[src/rtl/sa_pkg.sv]
// Shared types and helpers for the systolic-array result drain.
// Result element e of the flattened Y bus sits at bit offset result_slice(e), element 0 at the MSBs.
package sa_pkg;

  typedef enum logic [2:0] {
    IDLE,
    FEED,
    SETTLE,
    CAPTURE,
    STREAM
  } sa_state_t;

  localparam int DEF_WIDTH = 32;
  localparam int RES_W     = 2 * DEF_WIDTH;

  function automatic int result_slice(input int e, input int n, input int res_w);
    return (n - e - 1) * res_w;
  endfunction

endpackage

[src/rtl/sa_snapshot_bank.sv]
// N x RW register file: whole Y bus loaded in one cycle, one word read out through a mux.
// Combinational read of registered words; no backpressure of its own.
module sa_snapshot_bank
  import sa_pkg::*;
#(
  parameter int N     = 16,
  parameter int RW    = RES_W,
  parameter int IDX_W = 4
) (
  input  logic              CLK,
  input  logic              load,
  input  logic [N*RW-1:0]   y,
  input  logic [IDX_W-1:0]  rd_idx,
  output logic [RW-1:0]     rd_data
);

  logic [RW-1:0] bank [N];

  // Contents are only meaningful after a load, so no reset is needed.
  always_ff @(posedge CLK) begin
    if (load) begin
      for (int e = 0; e < N; e++) begin
        bank[e] <= y[result_slice(e, N, RW) +: RW];
      end
    end
  end

  always_comb begin
    rd_data = '0;
    for (int e = 0; e < N; e++) begin
      if (rd_idx == IDX_W'(e)) rd_data = bank[e];
    end
  end

endmodule

[src/rtl/sa_result_drain.sv]
// Tracks an SA compute window, snapshots Y once settled, then streams N words row-major.
// First word max(k_len,1)+LAT+1 cycles after start; registered outputs hold while out_ready is low.
module sa_result_drain
  import sa_pkg::*;
#(
  parameter int WIDTH = DEF_WIDTH,
  parameter int HPE   = 4,
  parameter int VPE   = 4,
  parameter int LAT   = HPE + VPE - 1,
  parameter int KW    = 16,
  localparam int RW    = 2 * WIDTH,
  localparam int N     = HPE * VPE,
  localparam int ROW_W = (HPE > 1) ? $clog2(HPE) : 1,
  localparam int COL_W = (VPE > 1) ? $clog2(VPE) : 1,
  localparam int IDX_W = (N > 1) ? $clog2(N) : 1
) (
  input  logic              CLK,
  input  logic              RST,
  input  logic              start,
  input  logic [KW-1:0]     k_len,
  input  logic [N*RW-1:0]   Y,
  output logic [RW-1:0]     out_data,
  output logic [ROW_W-1:0]  out_row,
  output logic [COL_W-1:0]  out_col,
  output logic              out_valid,
  input  logic              out_ready,
  output logic              out_last,
  output logic              busy,
  output logic              done,
  output logic              start_ignored
);

  localparam int WAIT_W = (LAT > 1) ? $clog2(LAT) : 1;

  if (LAT < 1) begin : g_lat_check
    $error("sa_result_drain: LAT must be at least 1");
  end

  sa_state_t          state, state_nxt;
  logic [KW-1:0]      beat_cnt, beat_nxt;
  logic [WAIT_W-1:0]  wait_cnt, wait_nxt;
  logic [IDX_W-1:0]   idx, idx_nxt, idx_p1;
  logic [ROW_W-1:0]   row_nxt;
  logic [COL_W-1:0]   col_nxt;
  logic [RW-1:0]      data_nxt, rd_data;
  logic               vld_nxt, last_nxt, done_nxt, ign_nxt, cap;
  logic               accept;

  assign accept = out_valid && out_ready;
  assign idx_p1 = idx + 1'b1;
  assign busy   = (state != IDLE);

  sa_snapshot_bank #(
    .N     (N),
    .RW    (RW),
    .IDX_W (IDX_W)
  ) u_bank (
    .CLK     (CLK),
    .load    (cap),
    .y       (Y),
    .rd_idx  (idx_p1),
    .rd_data (rd_data)
  );

  always_comb begin
    state_nxt = state;
    beat_nxt  = beat_cnt;
    wait_nxt  = wait_cnt;
    idx_nxt   = idx;
    row_nxt   = out_row;
    col_nxt   = out_col;
    data_nxt  = out_data;
    vld_nxt   = out_valid;
    last_nxt  = out_last;
    done_nxt  = 1'b0;
    ign_nxt   = start && (state != IDLE);
    cap       = 1'b0;
    case (state)
      IDLE: begin
        // The start cycle is itself the first beat, so a one-beat job skips FEED.
        if (start) begin
          if (k_len <= KW'(1)) begin
            state_nxt = SETTLE;
            wait_nxt  = WAIT_W'(LAT - 1);
          end else begin
            state_nxt = FEED;
            beat_nxt  = k_len - 1'b1;
          end
        end
      end
      FEED: begin
        beat_nxt = beat_cnt - 1'b1;
        if (beat_cnt == KW'(1)) begin
          state_nxt = SETTLE;
          wait_nxt  = WAIT_W'(LAT - 1);
        end
      end
      SETTLE: begin
        if (wait_cnt == '0) state_nxt = CAPTURE;
        else                wait_nxt  = wait_cnt - 1'b1;
      end
      CAPTURE: begin
        // Word 0 bypasses the bank so it is valid the cycle right after capture.
        cap       = 1'b1;
        state_nxt = STREAM;
        idx_nxt   = '0;
        row_nxt   = '0;
        col_nxt   = '0;
        vld_nxt   = 1'b1;
        last_nxt  = (N == 1);
        data_nxt  = Y[result_slice(0, N, RW) +: RW];
      end
      STREAM: begin
        if (accept) begin
          if (out_last) begin
            state_nxt = IDLE;
            vld_nxt   = 1'b0;
            last_nxt  = 1'b0;
            done_nxt  = 1'b1;
          end else begin
            idx_nxt  = idx_p1;
            data_nxt = rd_data;
            last_nxt = (idx_p1 == IDX_W'(N - 1));
            if (out_col == COL_W'(VPE - 1)) begin
              col_nxt = '0;
              row_nxt = out_row + 1'b1;
            end else begin
              col_nxt = out_col + 1'b1;
            end
          end
        end
      end
      default: state_nxt = IDLE;
    endcase
  end

  always_ff @(posedge CLK or negedge RST) begin
    if (!RST) begin
      state         <= IDLE;
      beat_cnt      <= '0;
      wait_cnt      <= '0;
      idx           <= '0;
      out_row       <= '0;
      out_col       <= '0;
      out_data      <= '0;
      out_valid     <= 1'b0;
      out_last      <= 1'b0;
      done          <= 1'b0;
      start_ignored <= 1'b0;
    end else begin
      state         <= state_nxt;
      beat_cnt      <= beat_nxt;
      wait_cnt      <= wait_nxt;
      idx           <= idx_nxt;
      out_row       <= row_nxt;
      out_col       <= col_nxt;
      out_data      <= data_nxt;
      out_valid     <= vld_nxt;
      out_last      <= last_nxt;
      done          <= done_nxt;
      start_ignored <= ign_nxt;
    end
  end

endmodule
[config.mk]
export PLATFORM = asap7
export DESIGN_NAME = sa_result_drain
export DESIGN_NICKNAME = d
export VERILOG_FILES = /design/src/rtl/sa_pkg.sv /design/src/rtl/sa_snapshot_bank.sv /design/src/rtl/sa_result_drain.sv
export SDC_FILE = /design/constraint.sdc
export NUM_CORES = 1
export LEC_CHECK = 0
export BUFFER_PORTS_ARGS = -buffer_cell BUFx2_ASAP7_75t_R
export CORE_MARGIN = 2
export CORE_UTILIZATION = 58
export CORNER = BC
export CTS_CLUSTER_DIAMETER = 30
export DETAILED_ROUTE_END_ITERATION = 12
export PLACE_DENSITY_LB_ADDON = 0.2
export SYNTH_ARGS = -nofsm -noshare
export SYNTH_HDL_FRONTEND = slang
export SYNTH_HIERARCHICAL = 1
export SYNTH_MINIMUM_KEEP_SIZE = 0
export SYNTH_SLANG_ARGS = --single-unit
export TNS_END_PERCENT = 1
[constraint.sdc]
# times in ps, capacitances in fF
create_clock -name CLK -period 709 [get_ports CLK]
set_input_delay 35.45 -clock CLK [delete_from_list [all_inputs] [get_ports CLK]]
set_output_delay 35.45 -clock CLK [all_outputs]
set_load 0.5 [all_outputs]
==> results of run 1 <==
-- cells by family (layout without fill, tap and decap cells) --
family | after synthesis | count (layout) | synth area share (%)
other | 1 | 98 | 0.00606
DFF | 1122 | 1122 | 46.5
buffers and inverters | 544 | 4267 | 5.28
AOI/OAI and AO/OA | 2107 | 2107 | 29.4
xor gates and xnor gates | 9 | 9 | 0.200
and+or+nand+nor | 1514 | 1514 | 18.6
-- worst max-delay path, delay by kind of cell (launching register included) --
family / cells / cell delay [ps]
XOR/XNOR: 1 / 96
buffers and inverters: 1 / 65
AND/OR/NAND/NOR: 1 / 116
AO/OA/AOI/OAI: 4 / 124
flip-flops: 1 / 103
-- layer usage --
metal | GRT usage (%) | up-vias | wire, um
M1 | - | 25700 | -
M5 | 9.12 | 87 | 3360
M2 | 42.0 | 38900 | 8450
M3 | 41.0 | 10800 | 15700
M4 | 13.8 | 2141 | 6900
M6 | 0.103 | 24 | 67
M7 | 0 | - | 60
-- report_power, final --
| group | leakage [nW] | internal [mW] | total (mW) | switching (mW) |
|---|---|---|---|---|
| logic | 421 | 3.92 | 7.18 | 3.27 |
| clock network | 24.9 | 0.972 | 1.89 | 0.916 |
| registers | 172 | 4.58 | 5.73 | 1.15 |
-- path summary, 6_finish.rpt --
| path | startpoint | end | slack, ps | depth (start not counted) |
|---|---|---|---|---|
| worst max-delay path | idx[0] | out_data[4] | 107 | 7 |
| worst min-delay path | Y[316] | u_bank/bank[1][252] | -37 | 2 |
| worst max register to register | idx[0] | out_data[4] | 107 | 7 |
| min in group asynchronous | RST | out_data[56] | -13 | 4 |
| max in group asynchronous | RST | beat_cnt[5] | 636 | 5 |
| worst min register to register | beat_cnt[15] | beat_cnt[15] | 41 | 1 |
-- cell type report --
| class | instances | area [um2] | share of cell area, % |
|---|---|---|---|
| clock buffers | 87 | 23.8 | 2.32 |
| clock inverters | 17 | 1.78 | 0.173 |
| inverters | 105 | 4.72 | 0.460 |
| multi-input cells | 3630 | 348 | 34.0 |
| flip-flops and latches | 1122 | 336 | 32.7 |
| well taps | 326 | 9.51 | 0.927 |
| tie cells | 98 | 4.29 | 0.418 |
| repair buffers | 4058 | 298 | 29.0 |
-- through the flow --
step	power (mW)	hold WS, ps	cells	setup WS [ps]	util, %
after floorplan	9.88	18.5	5394	412	-
final	14.8	-37.0	9443	107	83.0
after global placement	10.7	38.2	6450	185	63.9
after global routing	14.9	-40.0	9443	115	83.0
after CTS	13.2	-46.0	7868	169	73.7
after detailed placement	10.7	38.7	6450	177	63.9
-- state kept, by name (all words and copies together), names as in the netlist, 2 cells and up --
register / flops
beat_cnt: 16
idx: 4
out_col: 2
out_data: 64
out_row: 2
state: 3
u_bank/bank: 1024
wait_cnt: 3
-- Yosys cell counts, types with 6 or more instances --
cell,instances
AO21x1,1387
NOR2x1,1046
DFFHQNx1,1024
BUFx2,391
OA21x2,265
AND2x2,173
OAI22x1,142
INVx1,102
OA22x2,99
DFFASRHQNx1,98
NAND2x1,84
OR3x1,60
OA211x2,54
OR4x1,54
OA222x2,52
OR2x2,44
AOI21x1,39
BUFx3,34
AND3x1,22
OAI21x1,22
AO221x1,14
AND4x1,13
AO32x1,13
BUFx6f,13
AOI22x1,10
OA33x2,10
XOR2x2,6
-- repair_timing --
action                                 in CTS  in global routing
resized for setup                           0                  0
endpoints found under the hold margin    1216               1165
setup buffers                               0                  0
hold buffers                             1314               1575
==> reports/qor.csv, run 1 <==
stage,metric,value,unit
outcome,outcome,"finished, violations left",
outcome,violations,"negative hold slack, max-slew violations",
floorplan,die_w,39.3,um
yosys,ys.flop_type,DFFHQNx1,
route,vias,77700,
floorplan,pin_count,1117,
sta,maxSlewHeadroom,-11.3,%
power_and_ir_drop,power_leakage,618,nW
sta,worst_slew_pin_slew,356,ps
cells_and_area,final_nets,10100,
route,final_antenna_net_count,0,
route,wl,34500,um
floorplan,design.core.area,1240,um2
yosys,synthCells,5297,
sta,maxSlewViolCount,51,
cts,path_clk_slew,17,ps
cts,cts_tree,built,
route,dr.pass1.iters,8,
route,wl_per_cell,3.66,um
floorplan,rows,130,
power_and_ir_drop,power.density,14400,nW/um2
sta,rsz0062_at_grt,false,
placed_design,place_area,790,um2
worst_setup_path,critical_path.cell_chain,XOR2x2 > INVx3 > OR4x2 > OA211x2 > AOI22x1 > AO21x1 > OA21x2,
worst_setup_path,crit_type,flop to flop,
yosys,seq_area_frac_synth,46.5,%
sta,tns,0,ps
worst_setup_path,required,780,ps
worst_setup_path,crit_path_max_incr_delay,116,ps
cts,cts_max_level,2,
floorplan,die_h,39.3,um
power_and_ir_drop,peakVddDrop,6.65,mV
worst_setup_path,endpoint_kind,flop,
worst_setup_path,critical_path_peak_fanout,64,
sta,final.min_clock_period,602,ps
floorplan,initial_core_util,58.4,%
cts,root_buffer,BUFx8,
yosys,synth_seq_cells,1122,
yosys,synthesis.area,722,um2
cts,numCtsBuffers,56,
worst_setup_path,cp_slowest_cell,OR4x2,
grt,grt_pass1_vias,55900,
cells_and_area,antenna_cells,0,
cells_and_area,final_cell_mix,"4011 x BUFx2, 1387 x AO21x1, 1044 x NOR2x1",
worst_setup_path,arrival,673,ps
cts,cts_buffer_depth,3,
floorplan,dieArea,1540,um2
sta,timing.fmax,1.66,GHz
yosys,ys_warn_count,33,
grt,overflow,0,
yosys,synthArstFlopShare,8.73,%
sta,timing.hold.ws,-37.0,ps
cells_and_area,area.growth.synth_to_final,42.1,%
cells_and_area,final_common_cell,BUFx2,
grt,grtUsageTotal,21.4,%
sta,final_hold_viol_count,751,
route,drtIter0Drc,2474,
sta,fin_crit_sh,85.0,%
grt,grt_max_degree,121,
cells_and_area,fin_area,1030,um2
yosys,yosysTopAreaCell,DFFHQNx1,
yosys,yosysUniqueCellTypes,41,
job,cap_violations,0,
min_path,hp-class,primary input to flop,
placed_design,routabilityCongestion,0.668,
placed_design,dp_hpwl,21300,um
placed_design,numPortBuffers,1116,
cts,cts.sinks,1122,
route,drc,0,
yosys,syn_area_per_cell,0.136,um2
yosys,ys_top_cells_by_area,"DFFHQNx1 41%, AO21x1 17%, NOR2x1 13%",
yosys,synth_top_area_share,41.4,%
cells_and_area,drive_above_1_share,53.6,%
route,vias_per_cell,8.23,
worst_setup_path,worst_setup_path_start_kind,flop,
sta,setup_viol,0,
sta,fin_worst_skew,12.6,ps
cells_and_area,fillers,4266,
cts,insertion_delay,93,ps
grt,grt_pass1_wl,39000,um
Power figures use the tool's default switching activity.
==> run 2: changes to the inputs <==
--- a/config.mk
+++ b/config.mk
@@ -7,7 +7,7 @@
 export LEC_CHECK = 0
 export BUFFER_PORTS_ARGS = -buffer_cell BUFx2_ASAP7_75t_R
 export CORE_MARGIN = 2
-export CORE_UTILIZATION = 58
+export CORE_UTILIZATION = 51
 export CORNER = BC
 export CTS_CLUSTER_DIAMETER = 30
 export DETAILED_ROUTE_END_ITERATION = 12
==> constraint.sdc (replaced) <==
# times in ps, capacitances in fF
create_clock -name CLK -period 480 [get_ports CLK]
set_input_delay 24 -clock CLK [delete_from_list [all_inputs] [get_ports CLK]]
set_output_delay 24 -clock CLK [all_outputs]
set_load 0.5 [all_outputs]
==> run 2 against run 1 <==
The flow still finishes with violations (negative hold slack, max-slew violations). Worst setup slack got worse by 67 ps. Die area rose by 12%. Utilization fell by 9.1 points. Highest routed layer is now M6.
==> reports/qor.csv, run 2 (same netlist as run 1, synthesis figures left out) <==
stage,metric,value,unit
job,cap_violations,0,
sta,final_hold_viol_count,1108,
grt,overflow,0,
floorplan,pin_count,1117,
sta,setup_slack,40.1,ps
cells_and_area,final_cell_mix,"4031 x BUFx2, 1387 x AO21x1, 1044 x NOR2x1",
worst_setup_path,crit_type,flop to flop,
cells_and_area,area.growth.synth_to_final,43.1,%
outcome,outcome,"finished, violations left",
sta,setup_viol,0,
worst_setup_path,path_common_cell,OA21x2,
sta,final.min_clock_period,440,ps
cells_and_area,multi_input_area,348,um2
worst_setup_path,endpoint_kind,flop,
cts,cts.sinks,1122,
floorplan,die_h,41.6,um
worst_setup_path,endpoint,out_data[35],
sta,timing.hold.ws,-49.3,ps
power_and_ir_drop,power.switching,7.58,mW
route,wl_per_cell,3.33,um
floorplan,initial_core_util,51.6,%
power_and_ir_drop,combPwrFrac,48.3,%
worst_setup_path,ff2ff_setup_slack,40,ps
cells_and_area,final_nets,10200,
route,vias,73500,
worst_setup_path,crit_path_max_incr_delay,63,ps
worst_setup_path,critical_path.cell_chain,BUFx3 > INVx3 > NAND2x1 > OR3x2 > BUFx6f > OA21x2 > OAI22x1 > OR4x1 > AO21x1 > OA21x2,
cells_and_area,final_common_cell,BUFx2,
sta,tns,0,ps
route,wl,31700,um
sta,rsz0062_at_grt,false,
power_and_ir_drop,pwr-share-seq,39.0,%
sta,worst_slew_pin_slew,487,ps
cells_and_area,seqCellArea,336,um2
grt,grt_pass1_wl,38900,um
sta,fin_crit_sh,91.6,%
route,drtIter0Drc,2208,
grt,grt_pass1_vias,55100,
grt,grt_max_degree,142,
route,dr.pass1.iters,6,
worst_setup_path,required,546,ps
floorplan,rows,138,
worst_setup_path,rr_worst_depth,10,
placed_design,routabilityCongestion,0.634,
min_path,min_delay_path_depth,2,
route,final_antenna_net_count,0,
floorplan,dieArea,1730,um2
route,drc,0,
cells_and_area,top_regs,"u_bank/bank x1024, out_data x64, beat_cnt x16",
power_and_ir_drop,peakVddDrop,10.6,mV
worst_setup_path,rr_endpoint,out_data[35],
sta,maxSlewViolCount,72,
sta,maxSlewHeadroom,-52.2,%
power_and_ir_drop,p_clk_share,12.7,%
placed_design,pre_cts_ws,79.9,ps
cts,numCtsBuffers,56,
cts,cts_max_level,2,
cts,cts_tree,built,
route,vias_per_cell,7.72,
cts,ctsHoldBuffers,1323,
power_and_ir_drop,power_leakage,625,nW
cts,insertion_delay,94,ps
cts,cts_buffer_depth,3,
worst_setup_path,startpoint,idx[0],
cells_and_area,fillers,6155,
worst_setup_path,cp_slowest_cell,DFFASRHQNx1,
cts,cts_setup_buffers,0,
cells_and_area,antenna_cells,0,
worst_setup_path,critical_path_peak_fanout,63,
cells_and_area,largest_register_ffs,1024,
sta,timing.fmax,2.27,GHz
worst_setup_path,worst_setup_path_start_kind,flop,
cts,path_clk_slew,18,ps
power_and_ir_drop,p_sw_share,35.2,%
placed_design,dp_hpwl,22000,um
placed_design,numPortBuffers,1116,
power_and_ir_drop,power.density,20800,nW/um2
cts,cts_resized,0,
min_path,hp-class,primary input to flop,
worst_setup_path,arrival,506,ps
floorplan,design.core.area,1400,um2
cts,root_buffer,BUFx8,
worst_setup_path,r2r_start,idx[0],
floorplan,die_w,41.6,um
outcome,violations,"negative hold slack, max-slew violations",
cells_and_area,drive_above_1_share,53.9,%
power_and_ir_drop,internal_power,13.9,mW
cells_and_area,top_register,u_bank/bank,
sta,fin_worst_skew,14.2,ps
grt,grtUsageTotal,18.9,%
run 2: cell count changes in the layout (fill, tap and decap cells not counted), moves of 2 or more:
cell / before / now
INVx6: 2 / 5
CKINVDCx5p33: 0 / 3
BUFx3: 35 / 56
BUFx6f: 18 / 28
INVx3: 12 / 5
INVx4: 0 / 2
BUFx2: 4011 / 4031
BUFx12: 11 / 7
INVx5: 2 / 6
CKINVDCx6p67: 0 / 2
run 2: worst min path at each step:
| stage | slack (ps) | startpoint | endpoint |
|---|---|---|---|
| after global routing | -56 | Y[617] | u_bank/bank[0][425] |
| final | -49 | Y[597] | u_bank/bank[0][405] |
| after detailed placement | 39 | out_valid | out_valid |
| after floorplan | 7 | RST | beat_cnt[0] |
| after CTS | -60 | Y[274] | u_bank/bank[1][210] |
| after global placement | 38 | out_valid | out_valid |
run 2: area by class of cell:
cell class / instances / area share (%)
Clock buffer: 79 / 2.12
Clock inverter: 25 / 0.433
Inverter: 105 / 0.457
Multi-Input combinational cell: 3630 / 33.7
Sequential cell: 1122 / 32.5
Tap cell: 346 / 0.976
Tie cell: 98 / 0.415
Timing Repair Buffer: 4113 / 29.4
run 2: worst max-delay path: cells and delay by family, from the launching register on:
kind | cells | cell delay (ps)
buf+inv | 3 | 107
simple gates | 3 | 97
compound gates | 4 | 86
flops | 1 | 63
run 2: power groups by stage:
stage	Clock, mW	Sequential (mW)	Combinational, mW
2_1_floorplan	0	8.02	6.57
3_3_place_gp	0	8.42	7.40
3_5_place_dp	0	8.40	7.46
4_1_cts	2.69	8.29	8.61
5_1_grt	2.79	8.41	10.6
6_report	2.73	8.38	10.4
run 2: metal layers:
layer / vias up / share of wire [%] / GRT usage [%] / routed length [um]
M7: - / 0 / 0 / 0
M6: 0 / 0.019 / 0 / 6
M5: 12 / 6.1 / 7.27 / 1920
M4: 1242 / 17 / 11.3 / 5440
M3: 7828 / 48 / 36.5 / 15000
M2: 38600 / 29 / 38.2 / 9250
M1: 25900 / - / - / -
run 2: through the flow:
step	cell area [um2]	hold WS [ps]	cells	power [mW]	util, %
floorplan	726	7.10	5394	14.6	-
global placement	795	38.2	6504	15.8	56.8
detailed placement	795	38.5	6504	15.9	56.8
CTS	918	-60.4	7931	19.6	65.6
global route	1030	-55.8	9518	21.8	73.9
finish	1030	-49.3	9518	21.5	73.9
==> run 3: changes to the inputs <==
--- a/config.mk
+++ b/config.mk
@@ -11,7 +11,7 @@
 export CORNER = BC
 export CTS_CLUSTER_DIAMETER = 30
 export DETAILED_ROUTE_END_ITERATION = 12
-export PLACE_DENSITY_LB_ADDON = 0.2
+export PLACE_DENSITY = 0.79
 export SYNTH_ARGS = -nofsm -noshare
 export SYNTH_HDL_FRONTEND = slang
 export SYNTH_HIERARCHICAL = 1
==> run 3 against run 2 <==
The flow finishes with violations (negative hold slack). Global-route usage up 0.38 points. Sequential share of layout area down 0.056 points. Maximum frequency up 1.2%. Critical path type unchanged. Cell count up 0.25%. Worst setup slack better by 5.1 ps. Worst hold slack worse by 0.33 ps.
==> reports/qor.csv, run 3 (same netlist as run 1, synthesis figures left out) <==
stage,metric,value,unit
power_and_ir_drop,internal_power,14.0,mW
route,vias_per_cell,7.93,
placed_design,routabilityCongestion,0.650,
route,wl,33400,um
cts,cts.sinks,1122,
worst_setup_path,crit_path_max_incr_delay,55,ps
cells_and_area,top_regs,"u_bank/bank x1024, out_data x64, beat_cnt x16",
power_and_ir_drop,pwr-share-seq,38.7,%
worst_setup_path,crit_type,flop to flop,
floorplan,die_w,41.6,um
grt,grt_pass1_vias,56500,
power_and_ir_drop,p_sw_share,35.7,%
route,drc,0,
power_and_ir_drop,p_clk_share,12.9,%
cts,cts_max_level,2,
cells_and_area,final_common_cell,BUFx2,
cts,insertion_delay,95,ps
floorplan,die_h,41.6,um
power_and_ir_drop,peakVddDrop,9.40,mV
sta,fin_crit_sh,90.6,%
cells_and_area,antenna_cells,0,
cells_and_area,top_register,u_bank/bank,
floorplan,rows,138,
grt,grtUsageTotal,19.3,%
worst_setup_path,cpLargestDelayFamily,buffers and inverters,
route,drt-m2-wl,8850,um
route,wl_per_cell,3.50,um
cts,numCtsBuffers,57,
cells_and_area,area.growth.synth_to_final,43.4,%
cells_and_area,seqCellArea,336,um2
cells_and_area,drive_above_1_share,54.0,%
cts,root_buffer,BUFx8,
worst_setup_path,critical_path_peak_fanout,73,
grt,grt_pass1_wl,39700,um
floorplan,pin_count,1117,
worst_setup_path,required,547,ps
sta,timing.fmax,2.30,GHz
grt,overflow,0,
cts,cts_tree,built,
cells_and_area,fillers,5559,
outcome,violations,negative hold slack,
cts,path_clk_slew,18,ps
placed_design,dp_cells,6519,
power_and_ir_drop,combPwrFrac,48.5,%
sta,final_hold_viol_count,1130,
route,final_antenna_net_count,0,
route,wl_m3,15400,um
worst_setup_path,worst_setup_path_start_kind,flop,
floorplan,design.core.area,1400,um2
sta,final.min_clock_period,435,ps
worst_setup_path,arrival,502,ps
cells_and_area,largest_register_ffs,1024,
sta,tns,0,ps
cells_and_area,fin_cells,9542,
grt,grt_max_degree,131,
cells_and_area,final_nets,10200,
outcome,outcome,"finished, violations left",
power_and_ir_drop,power.switching,7.79,mW
cts,cts_buffer_depth,3,
worst_setup_path,critPathBufInv,3,
worst_setup_path,critical_path.cell_chain,BUFx6f > INVx3 > BUFx3 > AND2x2 > OA22x2 > OA211x2 > AO21x1 > AOI22x1 > AO21x1 > OA21x2,
sta,maxSlewViolCount,0,
floorplan,initial_core_util,51.6,%
cells_and_area,multi_input_area,348,um2
placed_design,dp_hpwl,22000,um
power_and_ir_drop,power_leakage,628,nW
worst_setup_path,path_common_cell,AO21x1,
sta,timing.hold.ws,-49.7,ps
cells_and_area,final_cell_mix,"4038 x BUFx2, 1387 x AO21x1, 1044 x NOR2x1",
route,dr_wl_m4,5970,um
sta,worst_slew_pin_slew,274,ps
job,cap_violations,0,
sta,fin_worst_skew,16.1,ps
route,dr.pass1.iters,5,
cts,cts_setup_buffers,0,
route,drtIter0Drc,2502,
route,vias,75700,
sta,rsz0062_at_grt,false,
floorplan,dieArea,1730,um2
power_and_ir_drop,power.density,21100,nW/um2
placed_design,numPortBuffers,1116,
min_path,hp-class,primary input to flop,
worst_setup_path,cp_slowest_cell,DFFASRHQNx1,
sta,setup_viol,0,
worst_setup_path,endpoint_kind,flop,
sta,maxSlewHeadroom,14.3,%
==> run 3: changes by cell type in the layout (fill, tap and decap cells not counted), sizes merged <==
cell     previous run  this run
INV               122       123
BUF              4192      4220
CKINVDC             8         3
==> run 3: path summary, 6_finish.rpt <==
check / from / end / slack (ps) / depth (start not counted)
min: Y[902] / u_bank/bank[0][70] / -50 / 2
min in group asynchronous: RST / out_row[1] / -39 / 1
max in group asynchronous: RST / out_data[27] / 393 / 2
max reg2reg: idx[0] / out_data[36] / 45 / 10
max: idx[0] / out_data[36] / 45 / 10
min reg2reg: out_valid / out_valid / 39 / 1
==> run 3: cell type report <==
cell class / count / share of cell area, %
clock buffer: 83 / 2.26
tie: 98 / 0.414
timing repair buffer: 4137 / 29.5
inverter: 105 / 0.456
clock inverter: 21 / 0.263
tap: 346 / 0.975
multi-input combinational: 3630 / 33.7
sequential: 1122 / 32.4
==> run 3: metrics by stage <==
step / total power [mW] / area, um2 / worst slack [ps] / hold WS [ps] / utilization, %
6_report: 21.8 / 1040 / 45.3 / -49.7 / 74.0
5_1_grt: 22.0 / 1040 / 45.4 / -53.3 / 74.0
4_1_cts: 19.7 / 919 / 71.6 / -59.9 / 65.7
3_5_place_dp: 15.9 / 796 / 82.5 / 38.7 / 56.9
3_3_place_gp: 15.8 / 796 / 84.8 / 38.2 / 56.9
2_1_floorplan: 14.6 / 726 / 183 / 7.10 / -
==> run 3: power by group through the flow <==
stage / Clock [mW] / Combinational [mW] / Sequential [mW]
6_report: 2.80 / 10.6 / 8.44
5_1_grt: 2.85 / 10.7 / 8.45
4_1_cts: 2.74 / 8.64 / 8.29
3_5_place_dp: 0 / 7.49 / 8.40
3_3_place_gp: 0 / 7.42 / 8.42
2_1_floorplan: 0 / 6.57 / 8.02
==> run 3: worst reg2reg max path, delay by kind of cell (launching register included) <==
| kind | cells | stage delay [ps] |
|---|---|---|
| simple gates | 1 | 86 |
| compound gates | 6 | 119 |
| flops | 1 | 55 |
| buf+inv | 3 | 154 |
==> run 3: routing by layer <==
layer / GRT usage (%) / vias to the layer above / part of all wire (%)
M1: - / 25900 / -
M2: 37.0 / 38700 / 26
M3: 36.3 / 9219 / 46
M4: 11.8 / 1847 / 18
M5: 10.6 / 56 / 9.3
M6: 0.195 / 16 / 0.25
M7: 0 / - / 0.060
==> run 3: timing repair <==
item	in CTS	in global routing
hold buffers	1326	1593
endpoints found under the hold margin	1165	1161
resized for setup	0	0
